`src/rtl/seq_multiplier.sv`:
```
// Radix-2 shift-add unsigned multiplier: one multiplier bit per cycle.
// Latency: fixed WIDTH+1 edges from the accepting edge to the edge that samples done.
// Backpressure: none; start is honoured only in IDLE, otherwise dropped (never queued).
//
// Ports:
//   clk, rst_n        - rising-edge clock, asynchronous active-low reset
//   a_side, b_side    - unsigned multiplicand / multiplier, sampled on the accepting edge
//   start             - request a multiply (taken only while idle)
//   busy              - high in CALC and DONE
//   done              - one-cycle pulse while in DONE; mul_out/overflow valid from then on
//   mul_out, overflow - registered full-width product and "upper half nonzero" flag
module seq_multiplier #(
  parameter int WIDTH = 8
) (
  input  logic               clk,
  input  logic               rst_n,
  input  logic [WIDTH-1:0]   a_side,
  input  logic [WIDTH-1:0]   b_side,
  input  logic               start,
  output logic               busy,
  output logic               done,
  output logic [2*WIDTH-1:0] mul_out,
  output logic               overflow
);

  // Counter holds WIDTH itself, so it needs ceil(log2(WIDTH+1)) bits.
  localparam int CW = $clog2(WIDTH + 1);

  typedef enum logic [1:0] {
    IDLE = 2'd0,
    CALC = 2'd1,
    DONE = 2'd2
  } state_t;

  state_t             state;
  state_t             state_nxt;
  logic [2*WIDTH-1:0] mcand;    // multiplicand, shifted left one place per iteration
  logic [WIDTH-1:0]   mplier;   // multiplier, shifted right; bit 0 is the current bit
  logic [2*WIDTH-1:0] acc;
  logic [2*WIDTH-1:0] acc_nxt;
  logic [CW-1:0]      cnt;      // iterations still to run, counts WIDTH down to 1
  logic               last_iter;

  assign acc_nxt   = mplier[0] ? (acc + mcand) : acc;
  assign last_iter = (cnt == CW'(1));

  // State register
  always_ff @(posedge clk or negedge rst_n) begin
    if (!rst_n) begin
      state <= IDLE;
    end else begin
      state <= state_nxt;
    end
  end

  // Next state and status outputs
  always_comb begin
    state_nxt = state;
    busy      = 1'b0;
    done      = 1'b0;
    case (state)
      IDLE: begin
        if (start) begin
          state_nxt = CALC;
        end
      end
      CALC: begin
        busy = 1'b1;
        if (last_iter) begin
          state_nxt = DONE;
        end
      end
      DONE: begin
        busy      = 1'b1;
        done      = 1'b1;
        state_nxt = IDLE;
      end
      default: begin
        state_nxt = IDLE;
      end
    endcase
  end

  // Datapath. The result registers are written only on the final CALC edge,
  // using the combinational sum of that edge, so DONE already shows the product
  // and the outputs stay frozen for the whole of CALC.
  always_ff @(posedge clk or negedge rst_n) begin
    if (!rst_n) begin
      mcand    <= '0;
      mplier   <= '0;
      acc      <= '0;
      cnt      <= '0;
      mul_out  <= '0;
      overflow <= 1'b0;
    end else begin
      case (state)
        IDLE: begin
          if (start) begin
            mcand  <= {{WIDTH{1'b0}}, a_side};
            mplier <= b_side;
            acc    <= '0;
            cnt    <= CW'(WIDTH);
          end
        end
        CALC: begin
          acc    <= acc_nxt;
          mcand  <= mcand << 1;
          mplier <= mplier >> 1;
          cnt    <= cnt - CW'(1);
          if (last_iter) begin
            mul_out  <= acc_nxt;
            overflow <= |acc_nxt[2*WIDTH-1:WIDTH];
          end
        end
        default: begin
        end
      endcase
    end
  end

endmodule
```
`config.mk`:
```
export PLATFORM = ihp-sg13g2
export DESIGN_NAME = seq_multiplier
export DESIGN_NICKNAME = d
export VERILOG_FILES = /design/src/rtl/seq_multiplier.sv
export SDC_FILE = /design/constraint.sdc
export NUM_CORES = 1
export LEC_CHECK = 0
export ABC_AREA = 1
export BUFFER_PORTS_ARGS = -buffer_cell sg13g2_buf_2
export CAP_MARGIN = 20
export CORE_MARGIN = 17
export CORE_UTILIZATION = 59
export CTS_CLUSTER_SIZE = 6
export DETAILED_ROUTE_END_ITERATION = 10
export PLACE_DENSITY = 0.82
export SYNTH_ARGS = -nofsm -noshare
export SYNTH_HDL_FRONTEND = slang
export SYNTH_SLANG_ARGS = --single-unit
```
`constraint.sdc`:
```
create_clock -name clk -period 1.8 [get_ports clk]
set_input_delay 0.18 -clock clk [delete_from_list [all_inputs] [get_ports clk]]
set_output_delay 0.18 -clock clk [all_outputs]
set_load 0.03 [all_outputs]
```
Word level (Yosys, flattened, before mapping) --
Cells that the tools add are included.
Cells by class: $add $sub $neg 2, multiply operators 0, divide/modulo/power cells 0, magnitude comparators 0, eq/ne operators 5, shift operators 0, muxes and demuxes 14, bitwise logic cells 0, reduce and logical (&&, ||, !) cells 7
Operators by type and width (count):
- $pmux W16 S2 | 2
- $mux W16 | 3
- $add A16 B16 Y16 | 1
- $pmux W8 S2 | 1
- $mux W8 | 1
- $pmux W4 S2 | 1
- $reduce_or A8 Y1 | 1
- $reduce_and A2 Y1 | 3
- $eq A4 B1 Y1 const B | 1
- $mux W2 | 2
- $mux W4 | 1
- $ne A2 B2 Y1 const B | 2
- $pmux W2 S2 | 1
- $sub A4 B1 Y4 const B | 1
- $eq A2 B1 Y1 const B | 1
- $eq A2 B2 Y1 const B | 1
- $logic_not A2 Y1 | 1
- $mux W1 | 2
- $reduce_bool A2 Y1 | 1
- $reduce_or A2 Y1 | 1
Word-level totals: register bits 63, bits in latches 0, memory bits (writable) 0, memory bits (read-only) 0, input bits 19, output and inout bits 19, word-level logic and storage cells 35, memories 0

Logic depth before layout (Yosys ltp) --
Gate-level depths: netlist of the first run.
depth in word-level cells 3, gate-level depth with buffers 23, depth with buffers taken out 23

Least setup slack after synthesis of the first run --
Ideal clock, no wire load.
path kind flip-flop to flip-flop, from register acc[0], to register overflow, library setup time 0.121 ns, arrival time 1.523 ns, required time 1.679 ns, slack 0.157 ns, cell stages (with the launch flop) 24, buffers on the path 0, period minus slack after synthesis 1.643 ns, cells stage by stage dfrbpq_1 nand2_2 o21ai_1 nand2_1 nand2_2 nand2_2 nand2_1 nand2_1 nand2_1 nand3_1 nand2_1 nand3_1 nand2_2 nand2_1 nand2_1 nand3_1 nand2b_2 nand2_2 nor2_2 nand2_1 nor2_1 nor2_1 a21oi_1 nand2_1
On the way: cells in the longest elaborated chain, start to end 3
RTL lines:
- start, declared | RTL line 39 | logic [2*WIDTH-1:0] acc;
- start signal, assigned | RTL line 106 | acc <= acc_nxt;
- $add A16 B16 Y16 | RTL line 44 | assign acc_nxt = mplier[0] ? (acc + mcand) : acc;
- $mux W16 | RTL line 44
- $reduce_or A8 Y1 | RTL line 112 | overflow <= |acc_nxt[2*WIDTH-1:WIDTH];
- end signal, assigned | RTL line 112
- end, declared | RTL line 23 | output logic overflow
No other way between the ends. A chain may end at the register's enable or synchronous reset.

Final worst setup path of the first run --
Ends and elaborated chain as after synthesis.

==> results of run 1 <==
-- placed cells by master (no fill, tap or decap), types with 16 or more instances in the layout --
| cell type | netlist | layout |
|---|---|---|
| nand2_1 | 104 | 96 |
| buf_1 | 12 | 72 |
| inv_1 | 60 | 61 |
| dfrbpq_1 | 63 | 59 |
| o21ai_1 | 48 | 48 |
| buf_2 | 1 | 39 |
| nand3_1 | 25 | 25 |
| nand2_2 | 14 | 22 |
| nor2_1 | 22 | 19 |
| buf_8 | 0 | 16 |
-- synth_stat cells --
| cell | n | area (um2) |
|---|---|---|
| nand2b_2 | 1 | 14.5 |
| inv_1 | 60 | 327 |
| buf_1 | 12 | 87.1 |
| nand2_1 | 104 | 755 |
| or2_1 | 2 | 18.1 |
| a22oi_1 | 4 | 43.4 |
| nor2b_1 | 8 | 72.6 |
| nand2_2 | 14 | 152 |
| o21ai_1 | 48 | 435 |
| xnor2_1 | 2 | 29.0 |
| a21oi_1 | 14 | 127 |
| xor2_1 | 5 | 72.6 |
| nand4_1 | 1 | 10.9 |
| nand3b_1 | 2 | 25.4 |
| a21o_1 | 1 | 12.7 |
| a221oi_1 | 12 | 174 |
| buf_2 | 1 | 9.07 |
| nor2_1 | 22 | 160 |
| nor4_1 | 1 | 10.9 |
| nand3_1 | 25 | 227 |
| nor3_1 | 14 | 127 |
| mux2_1 | 2 | 36.3 |
| nor2_2 | 2 | 21.8 |
| dfrbpq_1 | 63 | 3090 |
| nand2b_1 | 5 | 45.4 |
-- worst register-to-register path, stage delays in order, from the launching register on --
cell	delay (ns)
dfrbpq_2	0.19
nand2_2	0.05
o21ai_1	0.16
nand2_1	0.11
nand2_2	0.05
nand2_2	0.06
nand2_2	0.05
nand2_2	0.05
nand2_2	0.04
nand3_1	0.10
nand2_2	0.06
nand3_1	0.13
nand2_2	0.06
nand3_1	0.08
nand2_1	0.06
nand3_1	0.07
nand2_1	0.06
nand2_1	0.06
nand2b_1	0.05
nand3_1	0.11
nand2_2	0.08
a21oi_2	0.06
nand2_1	0.04
-- state kept, by name, indices dropped and copies added (netlist names) --
register	flops
mul_out	16
acc	16
overflow	1
cnt	4
mplier	8
mcand	16
state	2
-- worst max path at each step --
stage	start	endpoint	slack, ns
finish	acc[0]$_DFFE_PN0P_	overflow$_DFFE_PN0P_	-0.09
global route	acc[0]$_DFFE_PN0P_	overflow$_DFFE_PN0P_	-0.27
CTS	mcand[0]$_DFFE_PN0P_	overflow$_DFFE_PN0P_	0.0007
detailed placement	acc[0]$_DFFE_PN0P_	overflow$_DFFE_PN0P_	-0.04
global placement	acc[0]$_DFFE_PN0P_	overflow$_DFFE_PN0P_	0.03
floorplan	acc[0]$_DFFE_PN0P_	overflow$_DFFE_PN0P_	0.16
-- layer usage --
layer / vias to the layer above / GRT usage
Metal1: 1669 / -
Metal2: 1456 / 0.243
Metal3: 130 / 0.142
Metal4: 5 / 0.00588
Metal5: - / 0
-- logic make-up (layout without fill, tap and decap cells) --
kind of cell | count (synthesis) | in the layout
XOR/XNOR | 7 | 7
AND/OR/NAND/NOR | 201 | 201
flip-flops | 63 | 63
multiplexers | 2 | 2
buffers and inverters | 73 | 191
AO/OA/AOI/OAI | 79 | 79
-- area by class of cell --
type | instances | share of cell area
sequential | 63 | 0.421
multi-input combinational | 289 | 0.358
timing repair buffer | 113 | 0.123
clock buffer | 17 | 0.0533
inverter | 60 | 0.0444
clock inverter | 1 | 0.000740
-- power by group through the flow --
stage,clock (mW),combinational (mW),sequential (mW)
6_report,1.05,2.82,3.08
5_1_grt,1.12,3.14,3.14
4_1_cts,1.06,2.66,3.07
3_5_place_dp,0,2.51,3.08
3_3_place_gp,0,2.43,3.06
2_1_floorplan,0,1.69,3.17
-- repair_timing --
action	4_1_cts	5_1_grt
setup endpoints to repair	5	17
gates resized for setup	5	15
setup buffers	30	10
cloned	0	0
endpoints found under the hold margin	0	1
pin swaps	6	21
hold buffers	0	1
==> summary.txt, run 1 <==
Seq/Total Area, Yosys - 0.508
Syn. warnings - 1
Pins over their fanout limit - 1
CP top delay family - simple AND/OR/NAND/NOR gates
# rows - 26
Post-placement setup slack - -0.0371 ns
Global-route wire length before repair - 19400 um
WP depth - 22
Crit-path cells - nand2_2, o21ai_1, nand2_1, nand2_2, nand2_2, nand2_2, nand2_2, nand2_2, nand3_1, nand2_2, nand3_1, nand2_2, nand3_1, nand2_1, nand3_1, nand2_1, nand2_1, nand2b_1, nand3_1, nand2_2, a21oi_2, nand2_1
Longest Clk Path Bufs - 2
Util after Layout - 0.742
Uppermost layer routed - Metal5
#FFs+latches synth - 63
Post-synthesis mux area share - 0.00597
Max-cap viol count - 0
Outcome - finished, violations left
CP max-delay cell - dfrbpq_2
DRT antenna net count - 0
Crit. End Element - register
Post-synthesis simple-gate area fraction - 0.270
Initial antenna violation count - 0
Antenna Cells - 0
Yosys cell types - 25
DR iter-0 viols - 178
FF-to-FF setup slack - -0.09 ns
Final Hold Fails - 0
Die X - 136 um
Gr usage total - 0.0947
Clock sink count - 63
Max Slew Vio Count - 0
Register area - 0.00309 mm2
# DRC - 0
Critical Path Max Stage Delay - 0.19 ns
Hold Startpoint - b_side[6]
Tap Count - 0
RSZ-0062 raised after global routing - yes
Max IR drop VDD - 7530 uV
Vert. Die Dim - 136 um
Worst-path clk slew - 0.03 ns
Sw power - 2.40 mW
WL Metal2 - 6250 um
Min-Delay Endpoint - mplier[6]$_DFFE_PN0P_
Gr ovfl total - 0
Inserted Clock Buffers - 17
Failing checks - max-fanout violations, negative setup slack
Area of the die - 0.0184 mm2
Clock share of power - 0.151
Metal4 WL post-DR - 794 um
Placed cell count - 494
P_leak - 210 nW
Largest family of logic cells by synthesized area - simple AND/OR/NAND/NOR gates
Avg Vias per Cell - 6.00
CTS root buffer - buf_4
Slew headroom - 0.888
Post-DP HPWL - 8290 um
Synth Cell Area - 0.00608 mm2
Placed inst area - 0.00666 mm2
Comb pwr share - 0.406
DR vias - 3260
Fin cells - 543
DRT Wirelength - 12000 um
Tcrit/Tclk final - 1.05
XOR/XNOR share of the synthesized area - 0.0167
DRT Pass-1 Iters - 4
Largest net degree at the start of global routing - 17
Sw frac - 0.346
Total Power - 6.95 mW
CP arrival - 2.10 ns
Hold_ws - 0.0491 ns
Setup violators final - 7
Setup TNS - -0.391 ns
Mapped Cells - 425
Worst-margin pin slew - 0.281 ns
Final Skew - 0.00292 ns
CP Max Fanout - 3
Fin crit period - 1.89 ns
Filler cell count - 432
Syn_area_per_cell - 14.3 um2
Vias in the first global route - 3217
Startpoint types - register
Layout cell share with drive strength beyond 1 - 0.171
Cell Int Power - 4.55 mW
Starting density of the core - 0.614
Reg power frac - 0.443
RD Place Congestion - 0.501
Core area - 0.00991 mm2
Hold Crit Class - primary input to register
I/O pins - 38
Metal3 WL post-DR - 4930 um
Nets - 563
Worst path bufs/invs - 0
H-tree levels - 4
Most common cell on crit path - nand2_2
Area Growth Syn to Fin - 21.0%
Clock Latency Late Sink - 0.33 ns
Reg2Reg Launch Point - acc[0]$_DFFE_PN0P_
Min-Delay Path Depth - 3
Final WS setup - -0.0851 ns
Critical path class - register to register
Footprint of the multi-input gates - 0.00263 mm2
Worst EP required - 2.02 ns
CTS tree - done
PortBufs - 37
Max Freq - 530 MHz
Reg2Reg Depth - 22
Cell area after layout - 0.00736 mm2
P per Cell Area - 945 mW/mm2
Synth Net Count - 444
Compound-Gate Fraction of Synth Area - 0.130
WL/cell - 22.1 um
Reg2reg end - overflow$_DFFE_PN0P_
Power figures use the tool's default switching activity.
==> run 2: changes to the inputs <==
Settings changed: MAX_ROUTING_LAYER set to Metal4.
==> summary.txt, run 2 (same netlist as run 1, synthesis figures left out) <==
Outcome - finished, violations left
Failing checks - max-fanout violations, negative setup slack
RSZ-0062 raised after global routing - yes
Longest Clk Path Bufs - 2 (unchanged)
DR iter-0 viols - 185 (+3.9%)
PortBufs - 37 (unchanged)
Commonest cells after routing, fill and taps aside - nand2_1 (96), buf_1 (71), inv_1 (61), dfrbpq_1 (59), o21ai_1 (48)
Pins over their fanout limit - 1 (unchanged)
Tcrit/Tclk final - 1.05 (about the same)
Critical Path Max Stage Delay - 0.21 ns (+0.02 ns)
Gr usage total - 0.132 (+0.0369)
Inserted Clock Buffers - 17 (unchanged)
DRT Wirelength - 12000 um (-0.20%)
Area Growth Syn to Fin - 20.9% (about the same)
P_leak - 210 nW (about the same)
Fin crit period - 1.89 ns (+0.0000990 ns)
Final WS setup - -0.0852 ns (-0.0000990 ns)
Crit-path cells - nor2_2, o21ai_1, nand2_1, nand2_2, nand2_2, nand3_1, nand3_1, nand2_1, nand3_1, nand2_2, nand3_1, nand2_2, nand2_2, nand2_2, nand2_2, nand2_2, nand2_2, nand2_2, nand3_1, nand2_1, nand3_1, nand2_1
Initial antenna violation count - 0 (unchanged)
Die X - 136 um (unchanged)
Starting density of the core - 0.614 (unchanged)
Vias in the first global route - 3236 (+0.59%)
# DRC - 0 (unchanged)
Cell area after layout - 0.00735 mm2 (about the same)
P per Cell Area - 945 mW/mm2 (about the same)
Fin cells - 542 (-0.18%)
Slew headroom - 0.887 (-0.00107)
Post-DP HPWL - 8290 um (unchanged)
Final Skew - 0.00291 ns (-0.0000108 ns)
Critical path class - register to register
Placed inst area - 0.00666 mm2 (unchanged)
Worst-margin pin slew - 0.284 ns (+0.00268 ns)
DRT antenna net count - 0 (unchanged)
Nets - 562 (-0.18%)
Util after Layout - 0.742 (about the same)
Clock Latency Late Sink - 0.33 ns (about the same)
Register area - 0.00309 mm2 (unchanged)
Footprint of the multi-input gates - 0.00263 mm2 (unchanged)
H-tree levels - 4 (unchanged)
Avg Vias per Cell - 5.96 (-0.80%)
Global-route wire length before repair - 19400 um (about the same)
Antenna Cells - 0 (unchanged)
Final Hold Fails - 0 (unchanged)
Worst EP required - 2.02 ns (about the same)
I/O pins - 38 (unchanged)
Max Freq - 530 MHz (about the same)
Crit. End Element - register
Hold Crit Class - primary input to register
Area of the die - 0.0184 mm2 (unchanged)
RD Place Congestion - 0.620 (+24%)
CP Max Fanout - 3 (unchanged)
Filler cell count - 435 (+0.69%)
Clock sink count - 63 (unchanged)
Layout cell share with drive strength beyond 1 - 0.172 (+0.000316)
WL/cell - 22.1 um (about the same)
Gr ovfl total - 0 (unchanged)
Tap Count - 0 (unchanged)
CP arrival - 2.10 ns (about the same)
DR vias - 3228 (-0.98%)
Max-cap viol count - 0 (unchanged)
Startpoint types - register
Vert. Die Dim - 136 um (unchanged)
CP max-delay cell - dfrbpq_2
CTS tree - done
Max Slew Vio Count - 0 (unchanged)
CTS root buffer - buf_4
DRT Pass-1 Iters - 4 (unchanged)
Most common cell on crit path - nand2_2
Largest net degree at the start of global routing - 17 (unchanged)
Worst-path clk slew - 0.03 ns (about the same)
Setup violators final - 7 (unchanged)
Top flop regs - acc (16), mcand (16), mul_out (16)
Max IR drop VDD - 7460 uV (-1.0%)
Placed cell count - 494 (unchanged)
Core area - 0.00991 mm2 (unchanged)
Total Power - 6.94 mW (-0.13%)
# rows - 26 (unchanged)
Commonest non-fill, non-tap cell in the layout - nand2_1
## run 2: cell types whose count changed in the layout (fill, tap and decap cells not counted), sizes merged
cell	delta
buf	-1
## run 2: path summary, 6_finish.rpt
kind / startpoint / endpoint / slack (ns) / cells past startpoint
min reg2reg: mul_out[4]$_DFFE_PN0P_ / mul_out[4]$_DFFE_PN0P_ / 0.28 / 2
min in group asynchronous: rst_n / mul_out[14]$_DFFE_PN0P_ / 0.09 / 1
max in group asynchronous: rst_n / acc[1]$_DFFE_PN0P_ / 1.16 / 3
min: a_side[0] / mcand[0]$_DFFE_PN0P_ / 0.05 / 3
max: acc[1]$_DFFE_PN0P_ / overflow$_DFFE_PN0P_ / -0.09 / 22
max reg2reg: acc[1]$_DFFE_PN0P_ / overflow$_DFFE_PN0P_ / -0.09 / 22
## run 2: layout make-up
class                   count  area share
multi-input cells         289       0.358
inverters                  60      0.0444
clock buffers              17      0.0533
clock inverters             1    0.000741
flip-flops and latches     63       0.421
repair buffers            112       0.122
## run 2: repair_timing
item | CTS | global route
setup buffers | 30 | 9
endpoints found under the setup margin | 5 | 17
hold endpoints to repair | 0 | 1
pin swaps | 6 | 21
resized for setup | 5 | 15
hold buffers | 0 | 1
## run 2: routing by layer
metal / global-route usage / vias up / wire, um
Metal1: - / 1667 / -
Metal2: 0.243 / 1424 / 6260
Metal3: 0.142 / 137 / 4930
Metal4: 0.00588 / 0 / 791
Metal5: - / - / 0
## run 2: power by group
part	switching (mW)	internal, mW	total, mW
registers	0.277	2.81	3.08
logic	1.74	1.07	2.81
clock network	0.377	0.670	1.05
## run 2: metrics by stage
step	hold WS [ns]	setup WS, ns	setup TNS [ns]
floorplan	0.274	0.157	0
global placement	0.277	0.0308	0
detailed placement	0.280	-0.0371	-0.0483
CTS	0.00298	0.000726	0
global route	0.0226	-0.270	-2.37
finish	0.0473	-0.0852	-0.421
## run 2: critical path, delay by kind of cell (launching register included)
family,cells,cell delay [ns]
compound gates,1,0.15
simple gates,21,1.41
flops,1,0.21
==> run 3: changes to the inputs <==
Clock period 1.8 ns to 1.77 ns, I/O delays scaled along.
==> summary.txt, run 3 (same netlist as run 1, synthesis figures left out) <==
Antenna Cells - 0 (unchanged)
Die X - 136 um (unchanged)
DRT antenna net count - 0 (unchanged)
Final WS setup - -0.183 ns (-0.0978 ns)
Max Freq - 512 MHz (-3.5%)
Clock sink count - 63 (unchanged)
Metal3 Use GR - 0.145 (+0.00315)
WL/cell - 23.2 um (+5.0%)
CP top delay family - simple AND/OR/NAND/NOR gates
P per Cell Area - 979 mW/mm2 (+3.7%)
Commonest cells after routing, fill and taps aside - nand2_1 (99), buf_1 (75), inv_1 (61), dfrbpq_1 (60), o21ai_1 (48)
Metal3 WL post-DR - 5140 um (+4.4%)
P_leak - 207 nW (-1.2%)
Worst-margin pin slew - 0.242 ns (-0.0416 ns)
Layout cell share with drive strength beyond 1 - 0.163 (-0.00828)
Fin crit period - 1.95 ns (+0.0678 ns)
# DRC - 0 (unchanged)
Max-cap viol count - 0 (unchanged)
Cts hold-fix bufs - 0 (unchanged)
I/O pins - 38 (unchanged)
Core area - 0.00991 mm2 (unchanged)
Metal4 WL post-DR - 966 um (+22%)
Commonest non-fill, non-tap cell in the layout - nand2_1
Vert. Die Dim - 136 um (unchanged)
Most common cell on crit path - nand2_2
DRT Pass-1 Iters - 4 (unchanged)
Startpoint types - register
Util after Layout - 0.742 (about the same)
Register area - 0.00309 mm2 (about the same)
WL Metal2 - 6540 um (+4.4%)
Global Route Metal4 Usage - 0.00486 (-0.00102)
Max Slew Vio Count - 0 (unchanged)
Vias in the first global route - 3356 (+3.7%)
Critical path class - register to register
RD Place Congestion - 0.623 (+0.44%)
Filler cell count - 450 (+3.4%)
Area Growth Syn to Fin - 20.9% (about the same)
CTS root buffer - buf_4
CP max-delay cell - dfrbpq_1
Gr usage total - 0.140 (+0.00845)
Crit. End Element - register
Final Hold Fails - 0 (unchanged)
Placed cell count - 497 (+0.61%)
Top flop regs - acc (16), mcand (16), mul_out (16)
DR iter-0 viols - 315 (+70%)
Footprint of the multi-input gates - 0.00262 mm2 (-0.34%)
Max IR drop VDD - 10500 uV (+41%)
DRT Wirelength - 12600 um (+5.5%)
Starting density of the core - 0.614 (unchanged)
DR vias - 3355 (+3.9%)
Failing checks - max-fanout violations, negative setup slack
Pins over their fanout limit - 1 (unchanged)
Crit-path cells - nand2_1, o21ai_1, nand2_1, nand2_2, nand2_2, nand3_1, nand3_1, nand2_2, nand3_1, nand2_2, nand3_1, nand2_2, nand2_2, nand2_2, buf_1, nand2_1, nand3_1, nand2b_1, nand2_1, nor2_2, nor2_2, a21oi_2, nand2_1
CP arrival - 2.17 ns (+0.07 ns)
Tap Count - 0 (unchanged)
Fin cells - 545 (+0.55%)
CP Max Fanout - 3 (unchanged)
H-tree levels - 4 (unchanged)
Gr ovfl total - 0 (unchanged)
Metal2 Use GR - 0.268 (+0.0248)
Slew headroom - 0.903 (+0.0166)
Worst EP required - 1.99 ns (-0.03 ns)
Worst-path clk slew - 0.03 ns (about the same)
Avg Vias per Cell - 6.16 (+3.4%)
Post-DP HPWL - 8860 um (+6.9%)
Post-placement setup slack - -0.105 ns (-0.0680 ns)
Longest Clk Path Bufs - 2 (unchanged)
RSZ-0062 raised after global routing - yes
# rows - 26 (unchanged)
Initial antenna violation count - 0 (unchanged)
Critical Path Max Stage Delay - 0.21 ns (about the same)
Worst path bufs/invs - 1 (+1)
GR peak layer - Metal2
Tcrit/Tclk final - 1.10 (+0.0560)
Total Power - 7.20 mW (+3.7%)
Clock Latency Late Sink - 0.33 ns (about the same)
PortBufs - 37 (unchanged)
Inserted Clock Buffers - 17 (unchanged)
CTS tree - done
Hold Crit Class - primary input to register
Outcome - finished, violations left
Setup violators final - 10 (+3)
Setup TNS - -1.01 ns (-0.592 ns)
Final Skew - 0.00507 ns (+0.00216 ns)
Nets - 565 (+0.53%)
Area of the die - 0.0184 mm2 (unchanged)
Global-route wire length before repair - 20500 um (+5.7%)
Largest net degree at the start of global routing - 17 (unchanged)
## run 3: power breakdown
| group | internal [mW] | switching, mW | total [mW] |
|---|---|---|---|
| Combinational | 1.13 | 1.86 | 2.99 |
| Clock | 0.682 | 0.390 | 1.07 |
| Sequential | 2.85 | 0.280 | 3.13 |
## run 3: final cells by class
cell class / instances / area share
Sequential cell: 63 / 0.421
Multi-Input combinational cell: 289 / 0.357
Timing Repair Buffer: 115 / 0.124
Clock buffer: 17 / 0.0533
Inverter: 60 / 0.0444
Clock inverter: 1 / 0.000741
## run 3: worst reg2reg max path, delay by kind of cell, from the launching register on
kind                   cells  stage delay [ns]
AO/OA/AOI/OAI              2             0.11
buffers and inverters      1             0.07
flip-flops                 1             0.21
AND/OR/NAND/NOR           20             1.43
## run 3: worst paths after layout
path	startpoint	endpoint	slack, ns	cells past startpoint
worst max-delay path	mcand[1]$_DFFE_PN0P_	overflow$_DFFE_PN0P_	-0.18	23
worst min register to register	mul_out[8]$_DFFE_PN0P_	mul_out[8]$_DFFE_PN0P_	0.29	2
min in group asynchronous	rst_n	mul_out[14]$_DFFE_PN0P_	0.23	2
max in group asynchronous	rst_n	mcand[14]$_DFFE_PN0P_	1.20	3
worst max register to register	mcand[1]$_DFFE_PN0P_	overflow$_DFFE_PN0P_	-0.18	23
worst min-delay path	a_side[0]	mcand[0]$_DFFE_PN0P_	0.02	3
## run 3: what timing repair did
action / in CTS / in global routing
pin swaps: 6 / 15
resized for setup: 5 / 11
hold endpoints to repair: 0 / 0
setup buffers: 45 / 5
endpoints found under the setup margin: 6 / 19
## run 3: layer usage
| metal | vias to the layer above | share of wire |
|---|---|---|
| Metal1 | 1675 | - |
| Metal2 | 1504 | 0.52 |
| Metal3 | 176 | 0.41 |
| Metal4 | 0 | 0.076 |
| Metal5 | - | 0 |
## run 3: stage by stage
| step | area, um2 | hold WS [ns] |
|---|---|---|
| after floorplan | 6080 | 0.274 |
| after global placement | 6680 | 0.277 |
| after detailed placement | 6680 | 0.282 |
| after CTS | 7420 | 0.0131 |
| after global routing | 7350 | 0.00210 |
| final | 7350 | 0.0219 |
